[config.mk]
export PLATFORM = ihp-sg13g2
export DESIGN_NAME = vga_timing_gen_flat
export DESIGN_NICKNAME = d
export VERILOG_FILES = /design/src/rtl/vga_timing_gen_if.sv /design/src/rtl/vga_timing_gen.sv /design/src/flat_wrapper.sv
export SDC_FILE = /design/constraint.sdc
export NUM_CORES = 1
export LEC_CHECK = 0
export ABC_AREA = 1
export BUFFER_PORTS_ARGS = -buffer_cell sg13g2_buf_2
export CAP_MARGIN = 20
export CELL_PAD_IN_SITES_DETAIL_PLACEMENT = 1
export CELL_PAD_IN_SITES_GLOBAL_PLACEMENT = 1
export CORE_MARGIN = 24
export CORE_UTILIZATION = 28
export DETAILED_ROUTE_END_ITERATION = 8
export GPL_TIMING_DRIVEN = 1
export MAX_ROUTING_LAYER = Metal4
export PLACE_DENSITY_LB_ADDON = 0.3
export SYNTH_ARGS = -nofsm -noshare
export SYNTH_HDL_FRONTEND = slang
export SYNTH_SLANG_ARGS = --single-unit
[constraint.sdc]
create_clock -name clk -period 3.5 [get_ports clk]
set_input_delay 0.7 -clock clk [delete_from_list [all_inputs] [get_ports clk]]
set_output_delay 0.7 -clock clk [all_outputs]
set_load 0.03 [all_outputs]
[src/rtl/vga_timing_gen_if.sv]
// vga_if: video bundle carried between the timing source and the draw stages.
//   vcount[10:0], vsync, vblnk : vertical position, sync and blanking
//   hcount[10:0], hsync, hblnk : horizontal position, sync and blanking
//   rgb[11:0]                  : pixel colour (4:4:4)
// Modport out drives the bundle; modport in receives it.
interface vga_if;
  logic [10:0] vcount;
  logic        vsync;
  logic        vblnk;
  logic [10:0] hcount;
  logic        hsync;
  logic        hblnk;
  logic [11:0] rgb;

  modport out (output vcount, vsync, vblnk, hcount, hsync, hblnk, rgb);
  modport in  (input  vcount, vsync, vblnk, hcount, hsync, hblnk, rgb);
endinterface

[src/rtl/vga_timing_gen.sv]
// vga_timing_gen: source of the vga_if pipeline. Generates the pixel/line
// counters, sync pulses and blanking flags, plus single-cycle line/frame
// strobes. rgb is driven as constant zero.
// Ports:
//   clk         pixel clock
//   rst_n       asynchronous active-low reset
//   en          advance enable; counters step only when 1
//   out         vga_if.out bundle (counts, syncs, blanks, rgb)
//   frame_start one-cycle pulse when the position wraps to (0,0)
//   line_start  one-cycle pulse when hcount wraps to 0
module vga_timing_gen #(
  parameter int unsigned HOR_PIXELS = 800,
  parameter int unsigned H_FP       = 40,
  parameter int unsigned H_SYNC     = 128,
  parameter int unsigned H_BP       = 88,
  parameter int unsigned VER_PIXELS = 600,
  parameter int unsigned V_FP       = 1,
  parameter int unsigned V_SYNC     = 4,
  parameter int unsigned V_BP       = 23,
  parameter logic        SYNC_POL   = 1'b1
) (
  input  logic clk,
  input  logic rst_n,
  input  logic en,
  vga_if.out   out,
  output logic frame_start,
  output logic line_start
);

  localparam int unsigned CW      = 11;
  localparam int unsigned DW      = CW + 1;
  localparam int unsigned H_TOTAL = HOR_PIXELS + H_FP + H_SYNC + H_BP;
  localparam int unsigned V_TOTAL = VER_PIXELS + V_FP + V_SYNC + V_BP;

  localparam logic [CW-1:0] H_LAST = CW'(H_TOTAL - 1);
  localparam logic [CW-1:0] V_LAST = CW'(V_TOTAL - 1);

  // Decode boundaries held one bit wider so a sync end of 2048 stays exact.
  localparam logic [DW-1:0] H_ACT = DW'(HOR_PIXELS);
  localparam logic [DW-1:0] H_SB  = DW'(HOR_PIXELS + H_FP);
  localparam logic [DW-1:0] H_SE  = DW'(HOR_PIXELS + H_FP + H_SYNC);
  localparam logic [DW-1:0] V_ACT = DW'(VER_PIXELS);
  localparam logic [DW-1:0] V_SB  = DW'(VER_PIXELS + V_FP);
  localparam logic [DW-1:0] V_SE  = DW'(VER_PIXELS + V_FP + V_SYNC);

  // Counters are 11 bits wide; larger timings cannot be represented.
  if (H_TOTAL > 2048) begin : g_h_guard
    $error("vga_timing_gen: H_TOTAL exceeds 2048");
  end
  if (V_TOTAL > 2048) begin : g_v_guard
    $error("vga_timing_gen: V_TOTAL exceeds 2048");
  end

  logic [CW-1:0] hcount_q, vcount_q;
  logic          hsync_q, vsync_q, hblnk_q, vblnk_q;
  logic          frame_start_q, line_start_q;

  logic [CW-1:0] hcount_nxt, vcount_nxt;
  logic [DW-1:0] h_ext, v_ext;
  logic          h_wrap_c, f_wrap_c;
  logic          hsync_nxt, vsync_nxt, hblnk_nxt, vblnk_nxt;

  // Next position and its decode; flags derive from the _nxt counts so every
  // registered field describes the same pixel.
  always_comb begin
    hcount_nxt = hcount_q;
    vcount_nxt = vcount_q;
    h_wrap_c   = (hcount_q == H_LAST);
    f_wrap_c   = h_wrap_c && (vcount_q == V_LAST);

    if (h_wrap_c) begin
      hcount_nxt = '0;
      vcount_nxt = (vcount_q == V_LAST) ? '0 : vcount_q + CW'(1);
    end else begin
      hcount_nxt = hcount_q + CW'(1);
    end

    h_ext     = {1'b0, hcount_nxt};
    v_ext     = {1'b0, vcount_nxt};
    hblnk_nxt = (h_ext >= H_ACT);
    vblnk_nxt = (v_ext >= V_ACT);
    hsync_nxt = ((h_ext >= H_SB) && (h_ext < H_SE)) ? SYNC_POL : ~SYNC_POL;
    vsync_nxt = ((v_ext >= V_SB) && (v_ext < V_SE)) ? SYNC_POL : ~SYNC_POL;
  end

  // Output registers; everything holds while en=0 except the strobes.
  always_ff @(posedge clk or negedge rst_n) begin
    if (!rst_n) begin
      hcount_q      <= '0;
      vcount_q      <= '0;
      hblnk_q       <= 1'b0;
      vblnk_q       <= 1'b0;
      hsync_q       <= ~SYNC_POL;
      vsync_q       <= ~SYNC_POL;
      frame_start_q <= 1'b0;
      line_start_q  <= 1'b0;
    end else if (en) begin
      hcount_q      <= hcount_nxt;
      vcount_q      <= vcount_nxt;
      hblnk_q       <= hblnk_nxt;
      vblnk_q       <= vblnk_nxt;
      hsync_q       <= hsync_nxt;
      vsync_q       <= vsync_nxt;
      frame_start_q <= f_wrap_c;
      line_start_q  <= h_wrap_c;
    end else begin
      frame_start_q <= 1'b0;
      line_start_q  <= 1'b0;
    end
  end

  assign out.hcount  = hcount_q;
  assign out.vcount  = vcount_q;
  assign out.hsync   = hsync_q;
  assign out.vsync   = vsync_q;
  assign out.hblnk   = hblnk_q;
  assign out.vblnk   = vblnk_q;
  assign out.rgb     = 12'h000;
  assign frame_start = frame_start_q;
  assign line_start  = line_start_q;

endmodule

[src/flat_wrapper.sv]
// flat-port wrapper written by rule: the top's interface ports become plain ports
module vga_timing_gen_flat 
#(
  parameter int unsigned HOR_PIXELS = 800,
  parameter int unsigned H_FP       = 40,
  parameter int unsigned H_SYNC     = 128,
  parameter int unsigned H_BP       = 88,
  parameter int unsigned VER_PIXELS = 600,
  parameter int unsigned V_FP       = 1,
  parameter int unsigned V_SYNC     = 4,
  parameter int unsigned V_BP       = 23,
  parameter logic        SYNC_POL   = 1'b1
)
  (clk, rst_n, en, frame_start, line_start, out_vcount, out_vsync, out_vblnk, out_hcount, out_hsync, out_hblnk, out_rgb);
  vga_if out_i ();
  input  logic clk;
  input  logic rst_n;
  input  logic en;
  output logic frame_start;
  output logic line_start;
  output wire logic [$bits(out_i.vcount)-1:0] out_vcount;
  output wire logic [$bits(out_i.vsync)-1:0] out_vsync;
  output wire logic [$bits(out_i.vblnk)-1:0] out_vblnk;
  output wire logic [$bits(out_i.hcount)-1:0] out_hcount;
  output wire logic [$bits(out_i.hsync)-1:0] out_hsync;
  output wire logic [$bits(out_i.hblnk)-1:0] out_hblnk;
  output wire logic [$bits(out_i.rgb)-1:0] out_rgb;
  assign out_vcount = out_i.vcount;
  assign out_vsync = out_i.vsync;
  assign out_vblnk = out_i.vblnk;
  assign out_hcount = out_i.hcount;
  assign out_hsync = out_i.hsync;
  assign out_hblnk = out_i.hblnk;
  assign out_rgb = out_i.rgb;
  vga_timing_gen #(.HOR_PIXELS(HOR_PIXELS), .H_FP(H_FP), .H_SYNC(H_SYNC), .H_BP(H_BP), .VER_PIXELS(VER_PIXELS), .V_FP(V_FP), .V_SYNC(V_SYNC), .V_BP(V_BP), .SYNC_POL(SYNC_POL)) u_core (.clk(clk), .rst_n(rst_n), .en(en), .out(out_i), .frame_start(frame_start), .line_start(line_start));
endmodule
---- Yosys cells after proc, flatten, opt, wreduce, memory -nomap -nowiden ----
Cells that the tools add are included.
cells by class
  $add $sub $neg .......................... 2
  order comparisons ....................... 6
  eq/ne operators ......................... 2
  mux-type cells .......................... 7
  reductions and logical operators ........ 3
operators with widths
  kind                                                   number
  >= comparator 11 x 10 -> 1 bit, second input constant  4
  2-to-1 mux 11 bit                                      3
  adder 11 x 1 -> 11 bit, second input constant          2
  < comparator 11 x 10 -> 1 bit, second input constant   2
  equality test 11 x 10 -> 1 bit, second input constant  1
  equality test 11 bit, second input constant            1
  2-to-1 mux 1 bit                                       4
  logical AND 1 bit                                      3
word-level totals
  register bits after elaboration ......... 28
  bits of input ports ..................... 3
  output and inout bits ................... 40
  logic and storage cells ................. 28

---- Depth between registers and ports, before layout ----
Gate-level depths: netlist (run 1).
  depth in word-level cells ............... 6
  depth in mapped cells ................... 15
  mapped depth without buffers ............ 15

---- Least setup slack after synthesis (run 1) ----
OpenSTA, ideal clock, no wires.
  kind .................................... register to register
  from .................................... register u_core.hcount_q[0] (netlist: u_core.out.hcount[0])
  to ...................................... register u_core.vblnk_q (netlist: u_core.out.vblnk)
  setup time .............................. 119 ps
  data arrival time ....................... 1534 ps
  data required time ...................... 3381 ps
  setup slack ............................. 1847 ps
  stages on the path, launching flop included .. 12
  path buffers ............................ 0
  clock period less this slack ............ 1653 ps
  path through ............................ dfrbpq_1 nand3_1 nor3_2 nand4_1 nor3_2 nand4_1 nor2_2 nand2_1 nand2_1 nor2_1 nor2b_1 nand2_1
on the way
  cells in the longest elaborated chain, start to end .. 3
ends and longest elaborated chain
  what                            RTL line               text
  from (decl)                     vga_timing_gen.sv:54   logic [CW-1:0] hcount_q, vcount_q;
  from (signal assigned)          vga_timing_gen.sv:98   hcount_q <= hcount_nxt;
  equality test 11 bit            vga_timing_gen.sv:68   h_wrap_c = (hcount_q == H_LAST);
  2-to-1 mux 11 bit               vga_timing_gen.sv:71   if (h_wrap_c) begin
  >= comparator 11 x 10 -> 1 bit  vga_timing_gen.sv:81   vblnk_nxt = (v_ext >= V_ACT);
  to (signal assigned)            vga_timing_gen.sv:101  vblnk_q <= vblnk_nxt;
  to (decl)                       vga_timing_gen.sv:55   logic hsync_q, vsync_q, hblnk_q, vblnk_q;
No other way between the ends.
A chain may end at the register's enable or synchronous reset.

---- Worst setup path in the final report (run 1) ----
Same ends and word-level chain as after synthesis.

==> results of run 1 <==
[cell type report]
| cell class | count | area, sq um | area share |
|---|---|---|---|
| inverter | 28 | 152 | 0.0467 |
| tie | 12 | 87.1 | 0.0267 |
| multi-input combinational | 143 | 1240 | 0.381 |
| timing repair buffer | 39 | 337 | 0.103 |
| clock buffer | 5 | 72.6 | 0.0222 |
| sequential | 28 | 1370 | 0.420 |
[state kept, by name, summed over array words and instances (netlist names)]
name and count:
u_core.out.vsync 1, u_core.out.vblnk 1, u_core.out.hcount 11, u_core.out.hsync 1, u_core.line_start 1, u_core.out.vcount 11, u_core.out.hblnk 1, u_core.frame_start 1
[cells by family (layout without fill, tap and decap cells)]
kind of cell	count (synthesis)	after routing
flip-flops	28	28
AO/OA/AOI/OAI	29	29
other	1	12
buffers and inverters	45	72
XOR/XNOR	10	10
AND/OR/NAND/NOR	104	104
[placed cells by master, fill, tap and decap left out, drive strengths merged]
master | synthesis | final
a21o | 1 | 1
a21oi | 16 | 16
a22oi | 1 | 1
buf | 17 | 44
dfrbpq | 28 | 28
inv | 28 | 28
nand2 | 39 | 39
nand3 | 16 | 16
nand4 | 2 | 2
nor2 | 36 | 36
nor2b | 5 | 5
nor3 | 5 | 5
nor4 | 1 | 1
o21ai | 11 | 11
tielo | 1 | 12
xnor2 | 8 | 8
xor2 | 2 | 2
[per-layer routing]
layer   wire, um  vias to the layer above  GRT usage
Metal1         -                      760          -
Metal2      3410                      597     0.0982
Metal3      2630                       14     0.0586
Metal4       127                        0    0.00166
Metal5         0                        -          -
[worst max-delay path, cell delays in order, from the launching register on]
cell      delay (ns)
dfrbpq_1        0.24
nand3_1         0.18
nor3_2          0.19
nand4_1         0.28
nor3_2          0.21
nand4_1         0.23
nor2_2          0.13
nand2_1         0.07
nand2_1         0.05
nor2_1          0.05
nor2b_1         0.06
nand2_1         0.05
[power by group]
| group | total, mW | internal (mW) | switching [mW] |
|---|---|---|---|
| sequential | 0.585 | 0.531 | 0.0537 |
| clock | 0.122 | 0.0530 | 0.0688 |
| combinational | 0.324 | 0.111 | 0.213 |
[worst max path at each step]
stage,from,to,slack (ns),depth (start not counted)
finish,u_core.out.hcount[0],u_core.out.vblnk,1.65,11
global route,u_core.out.hcount[0],u_core.out.vblnk,1.41,11
CTS,u_core.out.hcount[0],u_core.out.vblnk,1.62,11
detailed placement,u_core.out.hcount[0],u_core.out.vblnk,1.64,11
global placement,en,u_core.out.vblnk,1.77,8
floorplan,u_core.out.hcount[0],u_core.out.vblnk,1.85,11
[metrics by stage]
stage,hold WS (ns),utilization
CTS,0.306,0.327
detailed placement,0.281,0.319
global route,0.329,0.327
floorplan,0.360,-
finish,0.302,0.327
global placement,0.285,0.319
==> metrics.yaml, run 1 <==
place:
  placed_area_sq_um: 3190
  dp.cells: 250
  hpwl_um: 5090
  gp_congestion: 0.585
  dp_slack_ns: 1.64
  portBuffers: 30
logic_synthesis:
  synth_comb_area_leader: "simple AND/OR/NAND/NOR gates"
  avgSynthCellArea_sq_um: 13.4
  netlist_top_cells_count: "nand2_1 (39), nor2_1 (35), dfrbpq_1 (28), inv_1 (28)"
  synth-xor-area-share: 0.0500
  yosysMostFrequentCell: "nand2_1"
  seq_area_frac_synth: 0.473
  synth_warnings: 1
  syn_area_sq_um: 2900
  yosys.area_share.simple: 0.286
  synth.distinct_cells: 20
  netlist_instances: 217
  synth.mux.area_fraction: 0
  synth.ff_latch_count: 28
  synth_compound_area_frac: 0.0925
  synthFlopType: "dfrbpq_1"
  yosys.area.top_type: "dfrbpq_1"
  synth_top_area_share: 0.473
  synthTopCellsByArea: "dfrbpq_1 (47%), nand2_1 (9.8%), nor2_1 (8.8%)"
die:
  rows: 26
  tap_cells: 0
  fp.dieArea_sq_um: 22400
  start_util: 0.290
  die_width_um: 150
  core-area_sq_um: 10000
  die_h_um: 150
  ioPinCount: 43
sta:
  finalHoldViolations: 0
  drv_fanout: 0
  finalSetupTns_ns: 0
  setup_ws_ns: 1.65
  period_minus_slack_ns: 1.85
  fin_crit_sh: 0.530
  maxSlewViolCount: 0
  skew_ns: 0.00711
  worstMarginPinSlew_ns: 0.267
  grt_setup_unrepaired: "no"
  timing.fmax_mhz: 539
  slew_headroom: 0.893
  setup_viol: 0
worst_setup_path:
  startpoint_type: "flop"
  rr_endpoint: "u_core.out.vblnk"
  worstPathArrival_ns: 1.94
  crit_type: "flop to flop"
  ff2ff_setup_slack_ns: 1.65
  worstRegToRegCells: 11
  r2r_start: "u_core.out.hcount[0]"
  worst_setup_path_end_kind: "flop"
  worstPathRequired_ns: 3.59
  cp_max_fo: 6
min_path:
  worstHoldStart: "u_core.out.hsync"
  holdPathStages: 2
  min_to: "u_core.out.hsync"
  hold_path_class: "flop to flop"
route:
  wl_per_cell_um: 24.2
  drcViolationCount: 0
  drt-vias-per-instance: 5.38
  vias: 1371
  postRouteAntennaNets: 0
  drtIter0Drc: 62
  totalWireLength_um: 6170
  drt-pass1-iter-count: 4
clocking:
  clk_pin_slew_ns: 0.05
  ctsResizeCount: 0
  cts_buffers: 5
  cts.path.max_buffers: 2
  root_buffer: "buf_4"
  clock_latency_ns: 0.20
  cts_setup_buffers: 0
  htreeDepth: 2
  clock_sinks: 28
  cts_hold_buf: 0
  cts_tree: "done"
cells_and_area:
  insertedDiodeCount: 0
  fin_cells: 255
  drive_above_1_share: 0.149
  area_growth_pct: 12.6
  fillers: 782
  design_area_sq_um: 3270
  nets: 260
grt:
  antenna_found_initial: 0
  grt.total_usage: 0.0533
  grt.overflow.total: 0
  grt_pass1_wl_um: 9400
  grt_max_degree: 9
  grt_pass1_vias: 1459
power_and_ir_drop:
  finalPower_mw: 1.03
  p_leak_nw: 403
  p_per_area_nw_per_um2: 316
  vdd_drop_max_v: 0.00495
flow_run:
  max_cap_viol_count: 0
outcome:
  status: "completed"
Note: power is estimated with default switching activity, not from simulation.
==> run 2, diff against run 1 <==
clock period = 1.6 ns   (was 3.5 ns; I/O delays follow)
==> metrics.yaml, run 2 (same netlist as run 1, synthesis figures left out) <==
place:
  dp_slack_ns: -0.0585
  hpwl_um: 5270
  portBuffers: 30
  placed_area_sq_um: 3310
  gp_congestion: 0.586
clocking:
  cts_buffers: 5
  cts_hold_buf: 0
  cts.path.max_buffers: 2
  cts_tree: "done"
  clk_pin_slew_ns: 0.05
  clock_latency_ns: 0.20
  root_buffer: "buf_4"
  clock_sinks: 28
  htreeDepth: 2
cells_and_area:
  final_cell_mix: "buf_1 (38), buf_2 (36), nand2_1 (29), inv_1 (27), nor2_1 (27)"
  insertedDiodeCount: 0
  drive_above_1_share: 0.238
  area_growth_pct: 24.8
  design_area_sq_um: 3620
  final_common_cell: "buf_1"
  nets: 292
  multi_input_area_sq_um: 1330
  fillers: 774
  seq_area_sq_um: 1380
sta:
  setup_ws_ns: 0.0339
  finalHoldViolations: 0
  period_minus_slack_ns: 1.57
  setup_viol: 0
  grt_setup_unrepaired: "yes"
  fin_crit_sh: 0.979
  timing.fmax_mhz: 639
  maxSlewViolCount: 0
  worstMarginPinSlew_ns: 0.215
  drv_fanout: 0
  skew_ns: 0.00633
  hold_ws_ns: 0.287
  slew_headroom: 0.914
worst_setup_path:
  startpoint_type: "flop"
  cpLargestDelayFamily: "simple AND/OR/NAND/NOR gates"
  worst-path-buf-inv: 3
  crit_type: "flop to flop"
  setup.worst_path.start: "u_core.out.hcount[1]"
  cpPeakStageDelay_ns: 0.20
  worst_setup_path_end_kind: "flop"
  cp_max_fo: 4
  worstPathRequired_ns: 1.69
  crit_path_cell_trace: "nand3_1 -> nor3_2 -> nand4_1 -> buf_2 -> nor3_2 -> buf_1 -> inv_1 -> nand2_2 -> nand3_1 -> nor2_2 -> nand3_1 -> nand2_2 -> nand2_2 -> nand2_1"
  cpMaxStageDelayCell: "dfrbpq_2"
  worstPathArrival_ns: 1.65
  r2r_start: "u_core.out.hcount[1]"
die:
  rows: 26
  fp.dieArea_sq_um: 22400
  die_width_um: 150
  ioPinCount: 43
  die_h_um: 150
  core-area_sq_um: 10000
  tap_cells: 0
  start_util: 0.290
route:
  drt-vias-per-instance: 5.24
  drcViolationCount: 0
  wl_per_cell_um: 22.9
  vias: 1520
  drtIter0Drc: 66
  totalWireLength_um: 6640
  postRouteAntennaNets: 0
  drt-pass1-iter-count: 4
power_and_ir_drop:
  p_leak_nw: 381
  vdd_drop_max_v: 0.00455
  p_per_area_nw_per_um2: 660
  p_int_mw: 1.61
  power.share.clock: 0.124
  power.share.combinational: 0.353
  swShare: 0.327
  finalPower_mw: 2.39
  switching_power_uw: 782
  p_seq_frac: 0.523
grt:
  grt.total_usage: 0.0565
  grt_pass1_wl_um: 10300
  grt_max_degree: 9
  grt.overflow.total: 0
  antenna_found_initial: 0
  grt_pass1_vias: 1613
min_path:
  hold_path_class: "input port to flop"
  worstHoldStart: "en"
outcome:
  status: "completed"
flow_run:
  max_cap_viol_count: 0
==> run 2: cell count changes in the layout (fill, tap and decap cells not counted), sizes merged <==
cell,before,now
buf,44,79
==> run 2: through the flow <==
stage                util  setup TNS [ns]  cells
CTS                 0.343               0    276
floorplan               -         -0.0695    228
global route        0.362          -0.546    290
finish              0.362               0    290
global placement    0.331               0    266
detailed placement  0.331         -0.0768    266
==> run 2: worst paths after layout <==
| check | endpoint | slack [ns] | cells after the start |
|---|---|---|---|
| setup / recovery | u_core.out.vblnk | 0.03 | 14 |
| hold / removal | u_core.out.hcount[4] | 0.29 | 2 |
| setup reg to reg | u_core.out.vblnk | 0.03 | 14 |
| hold reg to reg | u_core.out.vsync | 0.30 | 2 |
| max in group asynchronous | u_core.out.hcount[4] | 0.83 | 3 |
| min in group asynchronous | u_core.out.vcount[2] | 0.37 | 1 |
==> run 2: power by group through the flow <==
| stage | Clock [mW] | Combinational (mW) | Sequential (mW) |
|---|---|---|---|
| floorplan | 0 | 0.323 | 1.44 |
| global placement | 0 | 0.778 | 1.27 |
| detailed placement | 0 | 0.785 | 1.27 |
| CTS | 0.306 | 0.796 | 1.26 |
| global route | 0.334 | 0.949 | 1.27 |
| finish | 0.295 | 0.843 | 1.25 |
==> run 2: final cells by class <==
type / instances / area share
multi-input combinational: 143 / 0.366
tie: 12 / 0.0241
clock buffer: 8 / 0.0261
sequential: 28 / 0.380
timing repair buffer: 71 / 0.160
inverter: 28 / 0.0426
==> run 2: layer usage <==
metal,GRT usage,wire [um]
Metal2,0.103,3750
Metal3,0.0635,2800
Metal5,-,0
Metal4,0.00125,86
==> run 2: timing repair <==
| item | in CTS | in global routing |
|---|---|---|
| setup buffers | 2 | 14 |
| endpoints found under the setup margin | 3 | 7 |
| cloned | 0 | 0 |
| pin swaps | 4 | 19 |
| gates resized for setup | 2 | 24 |
==> run 3, diff against run 2 <==
CORE_ASPECT_RATIO = 1.4   (was unset)
==> metrics.yaml, run 3 (same netlist as run 1, synthesis figures left out) <==
outcome:
  status: "completed"
worst_setup_path:
  cp_max_fo: 3
  cpPeakStageDelay_ns: 0.19
  crit_path_cell_trace: "nand3_1 -> nor3_2 -> nand4_1 -> buf_2 -> nor3_2 -> buf_1 -> nand4_1 -> buf_2 -> nand2_1 -> nand3_1 -> nor2_1 -> nand2_1 -> nand2_1"
  startpoint_type: "flop"
  worstPathRequired_ns: 1.68
  crit_type: "flop to flop"
  worst_setup_path_end_kind: "flop"
  worstPathArrival_ns: 1.62
  cpMaxStageDelayCell: "dfrbpq_2"
  cpMostUsedCell: "nand2_1"
grt:
  grt_pass1_wl_um: 10800
  antenna_found_initial: 0
  grt.overflow.total: 0
  grt_max_degree: 9
  grt_pass1_vias: 1669
  grt.total_usage: 0.0586
clocking:
  cts_buffers: 5
  cts_tree: "done"
  root_buffer: "buf_4"
  htreeDepth: 2
  cts_hold_buf: 0
  clock_latency_ns: 0.20
  cts.path.max_buffers: 2
  clock_sinks: 28
  clk_pin_slew_ns: 0.05
route:
  drtIter0Drc: 84
  wl_per_cell_um: 23.7
  wl_metal4_um: 100
  drt-pass1-iter-count: 5
  totalWireLength_um: 6920
  postRouteAntennaNets: 0
  wl_metal2_um: 4180
  vias: 1500
  drt-vias-per-instance: 5.14
  drcViolationCount: 0
  top_layer: "Metal4"
  dr_wl_metal3_um: 2630
sta:
  skew_ns: 0.00700
  worstMarginPinSlew_ns: 0.230
  finalHoldViolations: 0
  fin_crit_sh: 0.961
  timing.fmax_mhz: 650
  slew_headroom: 0.908
  setup_ws_ns: 0.0625
  grt_setup_unrepaired: "yes"
  setup_viol: 0
  maxSlewViolCount: 0
  period_minus_slack_ns: 1.54
  drv_fanout: 0
cells_and_area:
  final_common_cell: "buf_1"
  drive_above_1_share: 0.212
  area_growth_pct: 24.3
  final_cell_mix: "buf_1 (41), buf_2 (35), nand2_1 (31), nor2_1 (31), inv_1 (27)"
  utilization: 0.358
  fillers: 780
  insertedDiodeCount: 0
  nets: 294
  fin_cells: 292
power_and_ir_drop:
  p_leak_nw: 387
  p_per_area_nw_per_um2: 666
  vdd_drop_max_v: 0.00633
min_path:
  hold_path_class: "flop to flop"
place:
  portBuffers: 30
  dp.cells: 273
  dp_slack_ns: -0.0718
  hpwl_um: 5610
  gp_congestion: 0.594
die:
  rows: 31
  fp.dieArea_sq_um: 22600
  tap_cells: 0
  die_h_um: 168
  core-area_sq_um: 10100
  start_util: 0.288
  ioPinCount: 43
  die_width_um: 134
flow_run:
  max_cap_viol_count: 0
==> run 3: changes by cell type in the layout (fill, tap and decap cells not counted), sizes merged <==
cell	delta
buf	+2
==> run 3: per-stage QoR <==
step	TNS, ns	total power [mW]	cell area [sq um]	hold slack, ns
2_1_floorplan	-0.0695	1.76	2990	0.319
3_3_place_gp	-0.0311	2.09	3370	0.283
3_5_place_dp	-0.143	2.11	3370	0.285
4_1_cts	0	2.41	3480	0.301
5_1_grt	-0.186	2.57	3610	0.331
6_report	0	2.40	3610	0.299
==> run 3: final cells by class <==
type | count | area (sq um) | area share
flip-flops and latches | 28 | 1380 | 0.382
multi-input cells | 143 | 1300 | 0.361
repair buffers | 73 | 593 | 0.164
inverters | 28 | 154 | 0.0428
clock buffers | 8 | 94.3 | 0.0262
tie cells | 12 | 87.1 | 0.0241
==> run 3: critical path: cells and delay by family (launching register included) <==
family                 cells  cell delay (ns)
buffers and inverters      3             0.33
AND/OR/NAND/NOR           10             0.90
flip-flops                 1             0.19
==> run 3: layer usage <==
metal,track usage,up-vias
Metal1,-,834
Metal2,0.114,651
Metal3,0.0607,15
Metal5,-,-
Metal4,0.000810,0
==> run 3: final timing paths <==
check                                             to  slack (ns)                  from  depth (start not counted)
worst max-delay path                u_core.out.vblnk        0.06  u_core.out.hcount[2]                         13
worst min-delay path                u_core.out.vsync        0.30      u_core.out.vsync                          2
worst max register to register      u_core.out.vblnk        0.06  u_core.out.hcount[2]                         13
worst min register to register      u_core.out.vsync        0.30      u_core.out.vsync                          2
max in group asynchronous       u_core.out.hcount[7]        0.92                 rst_n                          2
min in group asynchronous       u_core.out.vcount[7]        0.37                 rst_n                          1
==> run 3: what timing repair did <==
| item | 4_1_cts | 5_1_grt |
|---|---|---|
| setup buffers | 2 | 9 |
| endpoints found under the setup margin | 2 | 7 |
| pin swaps | 2 | 9 |
| resized for setup | 3 | 18 |
==> run 3: report_power, final <==
group | internal [mW] | switching [mW]
Clock | 0.137 | 0.155
Combinational | 0.309 | 0.560
Sequential | 1.17 | 0.0740
Total | 1.61 | 0.788
